`config.mk`:
```
export PLATFORM = asap7
export DESIGN_NAME = vga_timing_gen
export DESIGN_NICKNAME = d
export VERILOG_FILES = /design/src/rtl/vga_timing_gen.sv
export SDC_FILE = /design/constraint.sdc
export NUM_CORES = 1
export LEC_CHECK = 0
export ABC_AREA = 1
export BUFFER_PORTS_ARGS = -buffer_cell BUFx2_ASAP7_75t_R
export CAP_MARGIN = 20
export CORE_MARGIN = 1
export CORE_UTILIZATION = 51
export CORNER = BC
export DETAILED_ROUTE_END_ITERATION = 10
export PLACE_DENSITY_LB_ADDON = 0.15
export SYNTH_ARGS = -nofsm -noshare
export SYNTH_HDL_FRONTEND = slang
export SYNTH_SLANG_ARGS = --single-unit
```
`constraint.sdc`:
```
# times in ps, capacitances in fF
create_clock -name clk -period 180 [get_ports clk]
set_input_delay 54 -clock clk [delete_from_list [all_inputs] [get_ports clk]]
set_output_delay 54 -clock clk [all_outputs]
set_load 1 [all_outputs]
```
`src/rtl/vga_timing_gen.sv`:
```
// VGA raster timing generator: pixel counters, registered syncs, display enable and line/frame strobes.
// Optional prefetch outputs (one-tick-ahead pixel address) enabled by defining VGA_TIMING_PREFETCH_EN.
module vga_timing_gen #(
  parameter int H_ACTIVE  = 640,
  parameter int H_FP      = 16,
  parameter int H_SYNC    = 96,
  parameter int H_BP      = 48,
  parameter int V_ACTIVE  = 480,
  parameter int V_FP      = 10,
  parameter int V_SYNC    = 2,
  parameter int V_BP      = 33,
  parameter int HSYNC_POL = 0,
  parameter int VSYNC_POL = 0,
  parameter int CLK_DIV   = 1,
  localparam int H_TOTAL  = H_ACTIVE + H_FP + H_SYNC + H_BP,
  localparam int V_TOTAL  = V_ACTIVE + V_FP + V_SYNC + V_BP,
  localparam int HW       = $clog2(H_TOTAL),
  localparam int VW       = $clog2(V_TOTAL)
) (
  input  logic          clk,
  input  logic          reset_n,
  output logic [HW-1:0] hcount,
  output logic [VW-1:0] vcount,
  output logic          HSync,
  output logic          VSync,
  output logic          output_en,
  output logic          line_start,
  output logic          frame_start
`ifdef VGA_TIMING_PREFETCH_EN
  ,
  output logic [HW-1:0] fetch_x,
  output logic [VW-1:0] fetch_y,
  output logic          fetch_en
`endif
);

  localparam int DW = (CLK_DIV > 1) ? $clog2(CLK_DIV) : 1;
  localparam logic [DW-1:0] DIV_LAST = DW'(CLK_DIV - 1);
  localparam logic [HW-1:0] H_LAST   = HW'(H_TOTAL - 1);
  localparam logic [VW-1:0] V_LAST   = VW'(V_TOTAL - 1);
  localparam logic          HS_ON    = (HSYNC_POL != 0);
  localparam logic          VS_ON    = (VSYNC_POL != 0);

  logic [DW-1:0] divCnt;
  logic          tick;
  logic [HW-1:0] hNext;
  logic [VW-1:0] vNext;

  function automatic logic [HW-1:0] stepH(input logic [HW-1:0] h);
    return (h == H_LAST) ? '0 : h + 1'b1;
  endfunction

  // Vertical position only advances on the column that wraps the line.
  function automatic logic [VW-1:0] stepV(input logic [HW-1:0] h, input logic [VW-1:0] v);
    if (h != H_LAST) return v;
    return (v == V_LAST) ? '0 : v + 1'b1;
  endfunction

  function automatic logic hsyncLevel(input logic [HW-1:0] h);
    logic act;
    act = (int'(h) >= H_ACTIVE + H_FP) && (int'(h) < H_ACTIVE + H_FP + H_SYNC);
    return act ? HS_ON : ~HS_ON;
  endfunction

  function automatic logic vsyncLevel(input logic [VW-1:0] v);
    logic act;
    act = (int'(v) >= V_ACTIVE + V_FP) && (int'(v) < V_ACTIVE + V_FP + V_SYNC);
    return act ? VS_ON : ~VS_ON;
  endfunction

  function automatic logic activeOf(input logic [HW-1:0] h, input logic [VW-1:0] v);
    return (int'(h) < H_ACTIVE) && (int'(v) < V_ACTIVE);
  endfunction

  always_comb begin
    tick  = (divCnt == DIV_LAST);
    hNext = stepH(hcount);
    vNext = stepV(hcount, vcount);
  end

  // Decode from the next-state counters so syncs and enable land on the same edge as the counters.
  always_ff @(posedge clk or negedge reset_n) begin
    if (!reset_n) begin
      divCnt      <= '0;
      hcount      <= H_LAST;
      vcount      <= V_LAST;
      HSync       <= ~HS_ON;
      VSync       <= ~VS_ON;
      output_en   <= 1'b0;
      line_start  <= 1'b0;
      frame_start <= 1'b0;
    end else begin
      divCnt      <= tick ? '0 : divCnt + 1'b1;
      line_start  <= tick && (hNext == '0);
      frame_start <= tick && (hNext == '0) && (vNext == '0);
      if (tick) begin
        hcount    <= hNext;
        vcount    <= vNext;
        HSync     <= hsyncLevel(hNext);
        VSync     <= vsyncLevel(vNext);
        output_en <= activeOf(hNext, vNext);
      end
    end
  end

`ifdef VGA_TIMING_PREFETCH_EN
  // Runs one pixel ahead of hcount/vcount to cover a single-cycle framebuffer read.
  always_ff @(posedge clk or negedge reset_n) begin
    if (!reset_n) begin
      fetch_x  <= '0;
      fetch_y  <= '0;
      fetch_en <= 1'b1;
    end else if (tick) begin
      fetch_x  <= stepH(fetch_x);
      fetch_y  <= stepV(fetch_x, fetch_y);
      fetch_en <= activeOf(stepH(fetch_x), stepV(fetch_x, fetch_y));
    end
  end
`endif

endmodule

```
# ---- Yosys cells after proc, flatten, opt, wreduce, memory -nomap -nowiden
# Index checks and enable logic that the tools add are counted.
dict set report totals {
  reg_bits 26
  inputBits 2
  out_inout_bits 25
}
dict set report classes {
  n_bitwise 1
  n_addsub 3
  n_eq_ne 3
  mux 8
  reduce_logical 7
  magnitude_cmp 6
}
# op count
set op_table {}
lappend op_table {{$mux W10} 4}
lappend op_table {{$add A10 B1 Y10 const B} 2}
lappend op_table {{$eq A10 B10 Y1 const B} 2}
lappend op_table {{$logic_not A10 Y1} 2}
lappend op_table {{$lt A10 B10 Y1 const B} 2}
lappend op_table {{$lt A10 B9 Y1 const B} 2}
lappend op_table {{$ge A10 B10 Y1 const B} 1}
lappend op_table {{$ge A10 B9 Y1 const B} 1}
lappend op_table {{$ne A10 B10 Y1 const B} 1}
lappend op_table {{$logic_and A1 B1 Y1} 5}
lappend op_table {{$mux W1} 4}
lappend op_table {{$add A1 B1 Y1 const B} 1}
lappend op_table {{$not A1 Y1} 1}

# ---- Logic depth before layout (Yosys ltp)
# Gate-level depths: netlist of run 1.
dict set report logic_depth {
  depth_word 6
  ltp_mapped 11
  mapped_depth_nobuf 10
}

# ---- Least setup slack after synthesis of run 1
# Ideal clock, no wire load.
dict set report synth_path {
  path_kind {register -> register}
  from {reg hcount[0]}
  to {reg VSync}
  period_less_slack_ps 210.0
  arrival_time_ps 195.0
  path_slack_ps -30.0
  stages_incl_launch_ff 11
  n_path_buf 1
  path_cell_list {DFFASRHQNx1 -> NOR2x2 -> NAND3x2 -> NOR2x2 -> BUFx12f -> NAND2x2 -> AND2x4 -> NOR2x2 -> NAND2x1 -> NOR2x1 -> NAND2x1}
}
dict set report synth_via {
  elab_chain_len 6
}
# element line
set synth_rtl {}
lappend synth_rtl {{start, declared} 22} ;# output logic [HW-1:0] hcount,
lappend synth_rtl {{start signal, assigned} 97} ;# hcount <= hNext;
lappend synth_rtl {{$ne A10 B10 Y1 (*)} 55} ;# if (h != H_LAST) return v;
lappend synth_rtl {{$mux W1 (*)} 55}
lappend synth_rtl {{$mux W10 (*)} 56} ;# return (v == V_LAST) ? '0 : v + 1'b1;
lappend synth_rtl {{net vNext[4]} 47} ;# logic [VW-1:0] vNext;
lappend synth_rtl {{$ge A10 B9 Y1 or $lt A10 B9 Y1 (tied branches)} 67} ;# act = (int'(v) >= V_ACTIVE + V_FP) && (int'(v) < V_ACTIVE + V_FP + V_SYNC);
lappend synth_rtl {{$logic_and A1 B1 Y1 (*)} 67}
lappend synth_rtl {{$mux W1 (*)} 68} ;# return act ? VS_ON : ~VS_ON;
lappend synth_rtl {{end signal, assigned} 88} ;# VSync <= ~VS_ON;
lappend synth_rtl {{end signal, assigned} 100} ;# VSync <= vsyncLevel(vNext);
lappend synth_rtl {{end, declared} 25} ;# output logic VSync,
# Mark *: on every way through the listed nets, which the timed path passes. The rest lies on a longest branch.
# A chain may end at the register's enable or synchronous reset.

# ---- Worst setup path in the final report of run 1
dict set report layout_path {
  from {reg hcount[2]}
  to {reg output_en}
}
# element line
set layout_rtl {}
lappend layout_rtl {{$add A10 B1 Y10 or $eq A10 B10 Y1 (tied branches)} 50} ;# return (h == H_LAST) ? '0 : h + 1'b1;
lappend layout_rtl {{$mux W10 (*)} 50}
lappend layout_rtl {{net hNext[9]} 46} ;# logic [HW-1:0] hNext;
lappend layout_rtl {{$lt A10 B10 Y1 (*)} 72} ;# return (int'(h) < H_ACTIVE) && (int'(v) < V_ACTIVE);
lappend layout_rtl {{$logic_and A1 B1 Y1 (*)} 72}
lappend layout_rtl {{end signal, assigned} 101} ;# output_en <= activeOf(hNext, vNext);
lappend layout_rtl {{end, declared} 26} ;# output logic output_en,
# Marks and branches as above.

==> results of run 1 <==
## cell families (layout without fill, tap and decap cells)
logic type | Yosys count | count (layout)
xor+xnor | 10 | 10
flops | 25 | 25
simple gates | 82 | 82
buf+inv | 43 | 173
compound gates | 31 | 31
other cells | 1 | 25
## metrics by stage
stage | std cells | setup TNS (ps)
after detailed placement | 348 | -78.3
after global placement | 348 | -66.8
final | 398 | -232
after CTS | 385 | -198
after floorplan | 216 | -127
after global routing | 398 | -363
## synthesized netlist by cell type
cell type     n
DFFASRHQNx1  25
INVx3         3
OA21x2        4
AND4x1        1
NAND3x1       6
AND2x4        2
BUFx3         2
OR2x2         1
OAI21x1      15
NOR3x2        1
BUFx12f       1
INVx4         1
AND3x1        1
NAND2x2       4
NAND2x1      24
BUFx2         1
AOI21x1       9
BUFx6f        1
INVx6         1
XOR2x2       10
NAND3x2       2
INVx5         1
NOR2x2        8
NOR3x1        4
TIEHIx1       1
INVx1        27
NOR2x1       25
INVx2         5
AO21x1        3
AND2x2        3
## registers in the layout, summed over array words and instances, names as in the netlist
signal       count
HSync            1
line_start       1
VSync            1
frame_start      1
hcount          10
output_en        1
vcount          10
## metal layers
layer	GRT usage, %	vias up
M7	0	-
M6	0	0
M5	2.48	0
M4	1.81	20
M3	18.0	91
M2	19.8	1166
M1	-	855
## final cells by class
type	instances	area (um^2)	share of cell area [%]
inverters	38	2.36	5.54
clock buffers	3	0.219	0.513
multi-input cells	123	15.3	36.0
well taps	52	1.52	3.56
repair buffers	131	12.5	29.4
clock inverters	1	0.102	0.239
flip-flops and latches	25	9.48	22.2
tie cells	25	1.09	2.57
## worst max-delay path, stage by stage (launching register included)
cell,delay (ps)
DFFASRHQNx1,55
NOR2x2,16
NAND3x2,20
BUFx6f,20
NOR2x2,10
AO21x1,17
NAND2x1,12
INVx3,8
NAND2x2,10
OAI21x1,12
NOR2x2,7
## repair_timing
item                                    4_1_cts  5_1_grt
endpoints found under the setup margin       26       33
hold buffers                                  0        0
gates resized for setup                      61       13
endpoints found under the hold margin         0        0
pin swaps                                    33       10
setup buffers                                35       14
## worst paths after layout
kind | endpoint | slack [ps]
worst max-delay path | output_en$_DFF_PN0_ | -21
worst min-delay path | line_start$_DFF_PN0_ | 24
worst max register to register | output_en$_DFF_PN0_ | -21
worst min register to register | vcount[8]$_DFF_PN0_ | 72
max in group asynchronous | vcount[3]$_DFF_PN1_ | 108
min in group clk | vcount[8]$_DFF_PN0_ | 72
## power by group
group / total (W) / internal [W] / switching (W)
Sequential: 0.000129 / 0.000129 / 0
Combinational: 0.00000944 / 0.000000409 / 0.00000900
Clock: 0.000100 / 0.0000282 / 0.0000722
==> results.tsv, run 1 <==
stage	metric	value	unit
floorplanning	die_x	9.22	um
worst_setup_path	crit_path_end_kind	flop	
route	routed_wirelength	582	um
power	p_total	0.000238	W
placed_design	placed_cell_area	35.7	um^2
sta	setup_violations	25	
route	vias	2132	
finish	syn_to_final_growth	60.3	%
finish	final_cell_mix	BUFx3, DFFASRHQNx1, TIEHIx1	
clock_network	clkSinkCount	25	
sta	final_hold_viol_count	0	
sta	post-route-period-util	112	%
finish	layout.nets	349	
finish	n_antenna_cell	0	
sta	rsz0062_at_grt	yes	
route	routedWlPerCell	1.46	um
floorplanning	core_area	50.4	um^2
global_routing	grt_max_degree	26	
finish	fillers	220	
synthesis	synth_seq_cells	25	
run	maxCapViolCount	0	
worst_setup_path	crit_arrival	231	ps
clock_network	cts_inserted_buffers	3	
route	route.m3.wl	309	um
sta	worst_pin_slew	95.9	ps
synthesis	netlist_instances	192	
finish	fin_area	42.6	um^2
synthesis	synth_comb_area_leader	simple AND/OR/NAND/NOR gates	
worst_hold_path	hold_path.class	primary input to asynchronous set/reset pin	
sta	hold_slack	24.2	ps
sta	finClkSkew	4.90	ps
floorplanning	fp.dieH	9.22	um
placed_design	hpwl	405	um
synthesis	yosys.area_share.adder	0	%
route	drc_errors	0	
sta	slew_headroom	70.0	%
power	power_leakage	35.1	nW
finish	drive_gt1_share	60.1	%
floorplanning	boundaryPins	27	
finish	final_common_cell	BUFx3	
finish	utilization	84.5	%
floorplanning	dieArea	85.0	um^2
synthesis	synth_xor_area_share	6.03	%
route	via_per_inst	5.36	
route	drt_pre_antenna_iters	2	
synthesis	synth-compound-area-share	13.0	%
sta	max_freq	4970	MHz
floorplanning	start_util	52.7	%
synthesis	yosysWarnings	1	
route	m2_length	219	um
clock_network	path_clk_slew	36	ps
clock_network	cts_htree_levels	1	
clock_network	ctsRootBufferMaster	BUFx2	
outcome	outcome	finished with violations	
worst_setup_path	cp-start-kind	flop	
synthesis	synth_simple_gate_area_share	35.1	%
placed_design	port_buffers	26	
clock_network	clock_path_buffers	2	
synthesis	syn_area_per_cell	0.139	um^2
global_routing	grt-ovfl-total	0	
placed_design	gp_congestion	0.543	
synthesis	ys_seq_area_share	35.6	%
sta	maxSlewViolCount	0	
route	top_layer_used	M5	
synthesis	synth_area_leaders	DFFASRHQNx1, NOR2x1, NAND2x1, OAI21x1, XOR2x2	
sta	min_period	201	ps
clock_network	cts_tree	done	
worst_setup_path	crit_start	hcount[2]$_DFF_PN1_	
route	drtIter0Drc	15	
placed_design	place_ws	-16.0	ps
clock_network	insertion_delay	40	ps
synthesis	yosys.area.top_type_share	35.6	%
synthesis	synth.cell_area	26.6	um^2
synthesis	synth_cell_types	30	
route	ant_nets	0	
sta	fin_ws	-21.0	ps
global_routing	first_global_vias	2058	
power	irDropWorstVdd	3.05	mV
worst_setup_path	ff2ff_path_depth	10	
global_routing	grt_pass1_wl	951	um
global_routing	gr-usage-all-layers	8.71	%
floorplanning	row_count	26	
power	p_per_area	5590	mW/mm^2
worst_setup_path	crit_fanout	7	
worst_setup_path	reg2reg_from	hcount[2]$_DFF_PN1_	
synthesis	synth_top_area_cell	DFFASRHQNx1	
route	wl_m4	40	um
worst_setup_path	critPathKind	flop to flop	
worst_setup_path	crit_required	210	ps
outcome	violations	negative setup slack	
No activity file was read; power rests on OpenSTA's default activity.
==> run 2, diff against run 1 <==
Settings changed: ABC_AREA 1 to 0.
==> results.tsv, run 2 <==
stage	metric	value	unit
outcome	outcome	finished with violations	
outcome	violations	negative setup slack	
floorplanning	core_area	40.2	um^2
synthesis	syn_area_per_cell	0.146	um^2
power	p_total	0.000237	W
finish	syn_to_final_growth	48.1	%
sta	min_period	214	ps
floorplanning	boundaryPins	27	
floorplanning	start_util	54.3	%
worst_setup_path	r2r_end	frame_start$_DFF_PN0_	
sta	fin_setup_tns	-359	ps
global_routing	first_global_vias	1721	
sta	hold_slack	22.6	ps
sta	max_freq	4680	MHz
sta	setup_violations	29	
finish	layout.nets	266	
run	maxCapViolCount	0	
placed_design	dp.cells	280	
floorplanning	dieArea	73.1	um^2
finish	n_antenna_cell	0	
clock_network	cts_tree	done	
finish	top_regs	hcount x10, vcount x10	
global_routing	grt_max_degree	26	
sta	final_hold_viol_count	0	
route	via_per_inst	6.00	
clock_network	clock_path_buffers	2	
route	drt_pre_antenna_iters	4	
worst_setup_path	reg2reg_from	hcount[4]$_DFF_PN1_	
finish	drive_gt1_share	56.3	%
finish	final_common_cell	BUFx3	
synthesis	netlist_instances	150	
worst_setup_path	crit_arrival	240	ps
synthesis	synth_cell_types	33	
clock_network	cts_inserted_buffers	3	
synthesis	synthTopCellsByCount	INVx1, DFFASRHQNx1, XNOR2x2, OR4x1, AO21x1	
synthesis	ys_seq_area_share	43.3	%
sta	slew_headroom	69.9	%
sta	post-route-period-util	119	%
finish	fillers	183	
synthesis	synth_area_leaders	DFFASRHQNx1, XNOR2x2, INVx1, OR4x1, AO21x1	
sta	finClkSkew	4.45	ps
route	drtIter0Drc	22	
sta	maxSlewViolCount	0	
sta	fin_ws	-33.8	ps
placed_design	hpwl	374	um
route	ant_nets	0	
clock_network	ctsRootBufferMaster	BUFx2	
sta	worst_pin_slew	96.3	ps
synthesis	yosysWarnings	1	
clock_network	path_clk_slew	36	ps
synthesis	yosys.area.top_type_share	43.3	%
floorplanning	row_count	23	
synthesis	synth_seq_cells	25	
finish	layoutNonFillerInstCount	309	
route	vias	1854	
clock_network	clkSinkCount	25	
worst_setup_path	r2r_setup_slack	-34	ps
placed_design	gp_congestion	0.514	
power	power_leakage	24.1	nW
power	p_per_area	7300	mW/mm^2
worst_setup_path	crit_required	206	ps
route	routed_wirelength	486	um
synthesis	async_flop_share	100	%
worst_hold_path	hold_path.class	primary input to asynchronous set/reset pin	
worst_setup_path	critPathKind	flop to flop	
floorplanning	fp.dieH	8.55	um
finish	final_cell_mix	BUFx3, DFFASRHQNx1, TIEHIx1	
clock_network	insertion_delay	39	ps
power	irDropWorstVdd	3.59	mV
sta	rsz0062_at_grt	yes	
placed_design	port_buffers	26	
global_routing	gr-usage-all-layers	8.62	%
synthesis	synth-main-ff-cell	DFFASRHQNx1	
clock_network	cts_htree_levels	1	
worst_setup_path	crit_fanout	7	
worst_setup_path	ff2ff_path_depth	5	
synthesis	synth.cell_area	21.9	um^2
route	drc_errors	0	
synthesis	synth_top_area_cell	DFFASRHQNx1	
worst_setup_path	cp-start-kind	flop	
route	routedWlPerCell	1.57	um
synthesis	yosys.cell_count.top_type	INVx1	
worst_setup_path	crit_path_end_kind	flop	
clock_network	ctsHoldBuffers	0	
floorplanning	die_x	8.55	um
global_routing	grt-ovfl-total	0	
global_routing	grt_pass1_wl	766	um
run 2: cell types whose count changed in the layout (fill, tap and decap cells not counted), moves of 6 or more:
| cell | previous run | this run |
|---|---|---|
| NAND2x2 | 11 | 0 |
| OR4x1 | 0 | 8 |
| XOR2x2 | 10 | 1 |
| OAI21x1 | 15 | 4 |
| NOR2x2 | 10 | 0 |
| AOI21x1 | 9 | 3 |
| NOR2x1 | 23 | 3 |
| NAND2x1 | 17 | 2 |
| BUFx6f | 20 | 2 |
| BUFx3 | 103 | 82 |
| XNOR2x2 | 0 | 9 |
run 2: where the power goes:
group	total, W	internal, W	switching (W)
logic	0.00000959	0.000000409	0.00000916
registers	0.000128	0.000128	0
clock network	0.0000986	0.0000271	0.0000715
total	0.000237	0.000156	0.0000806
run 2: how the worst max path moves through the flow:
| stage | startpoint | end | slack (ps) | cells after the start |
|---|---|---|---|---|
| 4_1_cts | hcount[2]$_DFF_PN1_ | frame_start$_DFF_PN0_ | -34 | 5 |
| 2_1_floorplan | hcount[0]$_DFF_PN1_ | frame_start$_DFF_PN0_ | -42 | 6 |
| 3_5_place_dp | hcount[3]$_DFF_PN1_ | frame_start$_DFF_PN0_ | -35 | 5 |
| 3_3_place_gp | hcount[3]$_DFF_PN1_ | frame_start$_DFF_PN0_ | -28 | 5 |
| 5_1_grt | hcount[4]$_DFF_PN1_ | frame_start$_DFF_PN0_ | -38 | 5 |
| 6_report | hcount[4]$_DFF_PN1_ | frame_start$_DFF_PN0_ | -34 | 5 |
run 2: area by class of cell:
class                      instances  area (um^2)  area share [%]
clock buffer                       3        0.219           0.675
clock inverter                     1       0.0875           0.270
inverter                          30         1.62            5.00
multi-input combinational         87         10.5            32.4
sequential                        25         9.48            29.3
tap                               46         1.34            4.14
tie                               25         1.09            3.38
timing repair buffer              92         8.05            24.8
run 2: logic make-up (layout without fill, tap and decap cells):
family	Yosys count	in the layout	share of synthesized area, %
flops	25	25	43.3
xor+xnor	10	10	7.33
simple gates	54	54	27.3
other cells	1	25	0.200
buf+inv	37	126	8.80
compound gates	23	23	13.1
run 2: timing repair:
action                     CTS  global route
hold endpoints to repair     0             0
setup endpoints to repair   33            34
gates resized for setup     39             6
gates cloned                 0             0
pin swaps                   13             5
setup buffers               18             7
run 2: metrics by stage:
step           utilization, %  instance area, um^2  setup WS, ps
2_1_floorplan               -                 22.9         -42.1
3_3_place_gp             72.4                 29.1         -28.3
3_5_place_dp             72.4                 29.1         -35.3
4_1_cts                  78.8                 31.7         -34.1
5_1_grt                  80.5                 32.4         -38.5
6_report                 80.5                 32.4         -33.8
run 2: layer usage:
metal  GRT usage [%]  part of all wire, %  vias up  routed length (um)
M7                 0                    0        -                   0
M6                 0                    0        0                   0
M5              2.17                  2.3        0                  11
M4              2.07                  8.8       15                  43
M3              19.9                   54      111                 262
M2              17.5                   35     1018                 168
M1                 -                    -      710                   -
run 2: critical path, cell delays in order, from the launching register on:
cell and delay (ps):
DFFASRHQNx1 47, OR5x2 51, OR5x1 33, OR3x1 26, AOI22x1 13, AND5x2 30
==> run 3, diff against run 2 <==
Settings changed: PLACE_DENSITY set to 0.77, PLACE_DENSITY_LB_ADDON 0.15 to unset.
==> results.tsv, run 3 (synthesis results as in run 2) <==
stage	metric	value	unit
worst_setup_path	crit_arrival	244	ps
route	routed_wirelength	573	um
route	m2_length	181	um
finish	final_common_cell	BUFx3	
floorplanning	row_count	23	
clock_network	ctsHoldBuffers	0	
clock_network	clock_path_buffers	2	
outcome	violations	negative setup slack	
clock_network	cts_tree	done	
worst_setup_path	path_cells	OR5x2 -> OR4x1 -> XNOR2x2 -> OA31x2 -> AND5x2	
finish	drive_gt1_share	58.7	%
finish	layoutNonFillerInstCount	317	
outcome	outcome	finished with violations	
clock_network	ctsRootBufferMaster	BUFx2	
sta	post-route-period-util	121	%
floorplanning	fp.dieH	8.55	um
clock_network	clkSinkCount	25	
worst_setup_path	critPathKind	flop to flop	
placed_design	port_buffers	26	
clock_network	cts_htree_levels	1	
finish	multiInputGateArea	10.7	um^2
finish	layout.nets	274	
sta	slew_headroom	70.4	%
sta	fin_setup_tns	-448	ps
sta	setup_violations	32	
sta	max_freq	4610	MHz
worst_setup_path	crit_required	207	ps
floorplanning	boundaryPins	27	
floorplanning	core_area	40.2	um^2
worst_hold_path	hold_path.class	primary input to asynchronous set/reset pin	
finish	final_cell_mix	BUFx3, DFFASRHQNx1, TIEHIx1	
sta	maxSlewViolCount	0	
power	p_per_area	7100	mW/mm^2
route	route.m3.wl	314	um
route	drtIter0Drc	30	
route	drt_pre_antenna_iters	3	
sta	rsz0062_at_grt	yes	
finish	top_regs	hcount x10, vcount x10	
sta	final_hold_viol_count	0	
global_routing	gr-usage-all-layers	9.14	%
placed_design	gp_congestion	0.499	
floorplanning	dieArea	73.1	um^2
power	p_total	0.000239	W
worst_setup_path	crit_fanout	7	
route	drc_errors	0	
route	via_per_inst	6.27	
placed_design	placed_cell_area	28.9	um^2
worst_setup_path	cp-start-kind	flop	
route	routedWlPerCell	1.81	um
global_routing	grt_max_degree	26	
sta	fin_ws	-37.1	ps
finish	fillers	154	
sta	min_period	217	ps
power	power_leakage	26.2	nW
route	vias	1987	
placed_design	hpwl	356	um
sta	worst_pin_slew	94.8	ps
clock_network	cts_inserted_buffers	3	
worst_setup_path	cpMaxStageDelayCell	OR5x2	
power	irDropWorstVdd	3.91	mV
finish	syn_to_final_growth	53.9	%
finish	seqCellArea	9.48	um^2
route	wl_m4	58	um
run	maxCapViolCount	0	
route	ant_nets	0	
placed_design	dp.cells	277	
floorplanning	start_util	54.3	%
clock_network	insertion_delay	40	ps
worst_setup_path	crit_path_end_kind	flop	
clock_network	path_clk_slew	37	ps
global_routing	first_global_vias	1752	
finish	fin_area	33.7	um^2
global_routing	grt-ovfl-total	0	
sta	finClkSkew	4.30	ps
placed_design	place_ws	-30.8	ps
worst_setup_path	max_stage_delay	51	ps
finish	n_antenna_cell	0	
global_routing	grt_pass1_wl	816	um
floorplanning	die_x	8.55	um
[run 3: cell count changes in the layout (fill, tap and decap cells not counted)]
cell	change
BUFx6f	+5
INVx2	-2
AND5x1	-1
BUFx2	-1
INVx3	+4
INVx1	-2
AND5x2	+1
BUFx3	+4
[run 3: path summary, 6_finish.rpt]
check,endpoint,depth (start not counted),from,slack [ps]
max,frame_start$_DFF_PN0_,5,hcount[3]$_DFF_PN1_,-37
min,vcount[5]$_DFF_PN0_,1,reset_n,22
max reg2reg,frame_start$_DFF_PN0_,5,hcount[3]$_DFF_PN1_,-37
min reg2reg,hcount[0]$_DFF_PN1_,2,hcount[0]$_DFF_PN1_,57
max in group asynchronous,HSync$_DFF_PN1_,1,reset_n,109
min in group clk,hcount[0]$_DFF_PN1_,2,hcount[0]$_DFF_PN1_,57
[run 3: layer usage]
metal | global-route usage, % | vias to the layer above | share of wire, %
M1 | - | 726 | -
M2 | 19.1 | 1077 | 32
M3 | 20.5 | 160 | 55
M4 | 2.36 | 24 | 10
M5 | 2.23 | 0 | 3.1
M6 | 0 | 0 | 0
M7 | 0 | - | 0
[run 3: area by class of cell]
| type | count | share of cell area [%] |
|---|---|---|
| Clock buffer | 3 | 0.650 |
| Clock inverter | 1 | 0.260 |
| Inverter | 30 | 5.07 |
| Multi-Input combinational cell | 87 | 31.7 |
| Sequential cell | 25 | 28.2 |
| Tap cell | 46 | 3.98 |
| Tie cell | 25 | 3.25 |
| Timing Repair Buffer | 100 | 26.9 |
[run 3: power by group]
part / leakage [nW] / switching (W) / internal [W] / total, W
combinational: 23.3 / 0.00000906 / 0.000000409 / 0.00000949
sequential: 2.68 / 0 / 0.000129 / 0.000129
clock: 0.196 / 0.0000739 / 0.0000271 / 0.000101
[run 3: worst max-delay path: cells and delay by family, from the launching register on]
family,cells,cell delay (ps)
simple gates,3,110
flops,1,48
compound gates,1,23
xor+xnor,1,23
[run 3: timing repair]
| item | CTS | global route |
|---|---|---|
| endpoints found under the setup margin | 34 | 35 |
| setup buffers | 24 | 13 |
| pin swaps | 6 | 9 |
| resized for setup | 37 | 22 |
[run 3: per-stage QoR]
step / hold WS (ps) / util (%)
6_report: 21.7 / 83.7
4_1_cts: 24.7 / 79.3
5_1_grt: 23.0 / 83.7
3_5_place_dp: 45.3 / 71.7
2_1_floorplan: 28.2 / -
3_3_place_gp: 44.5 / 71.7
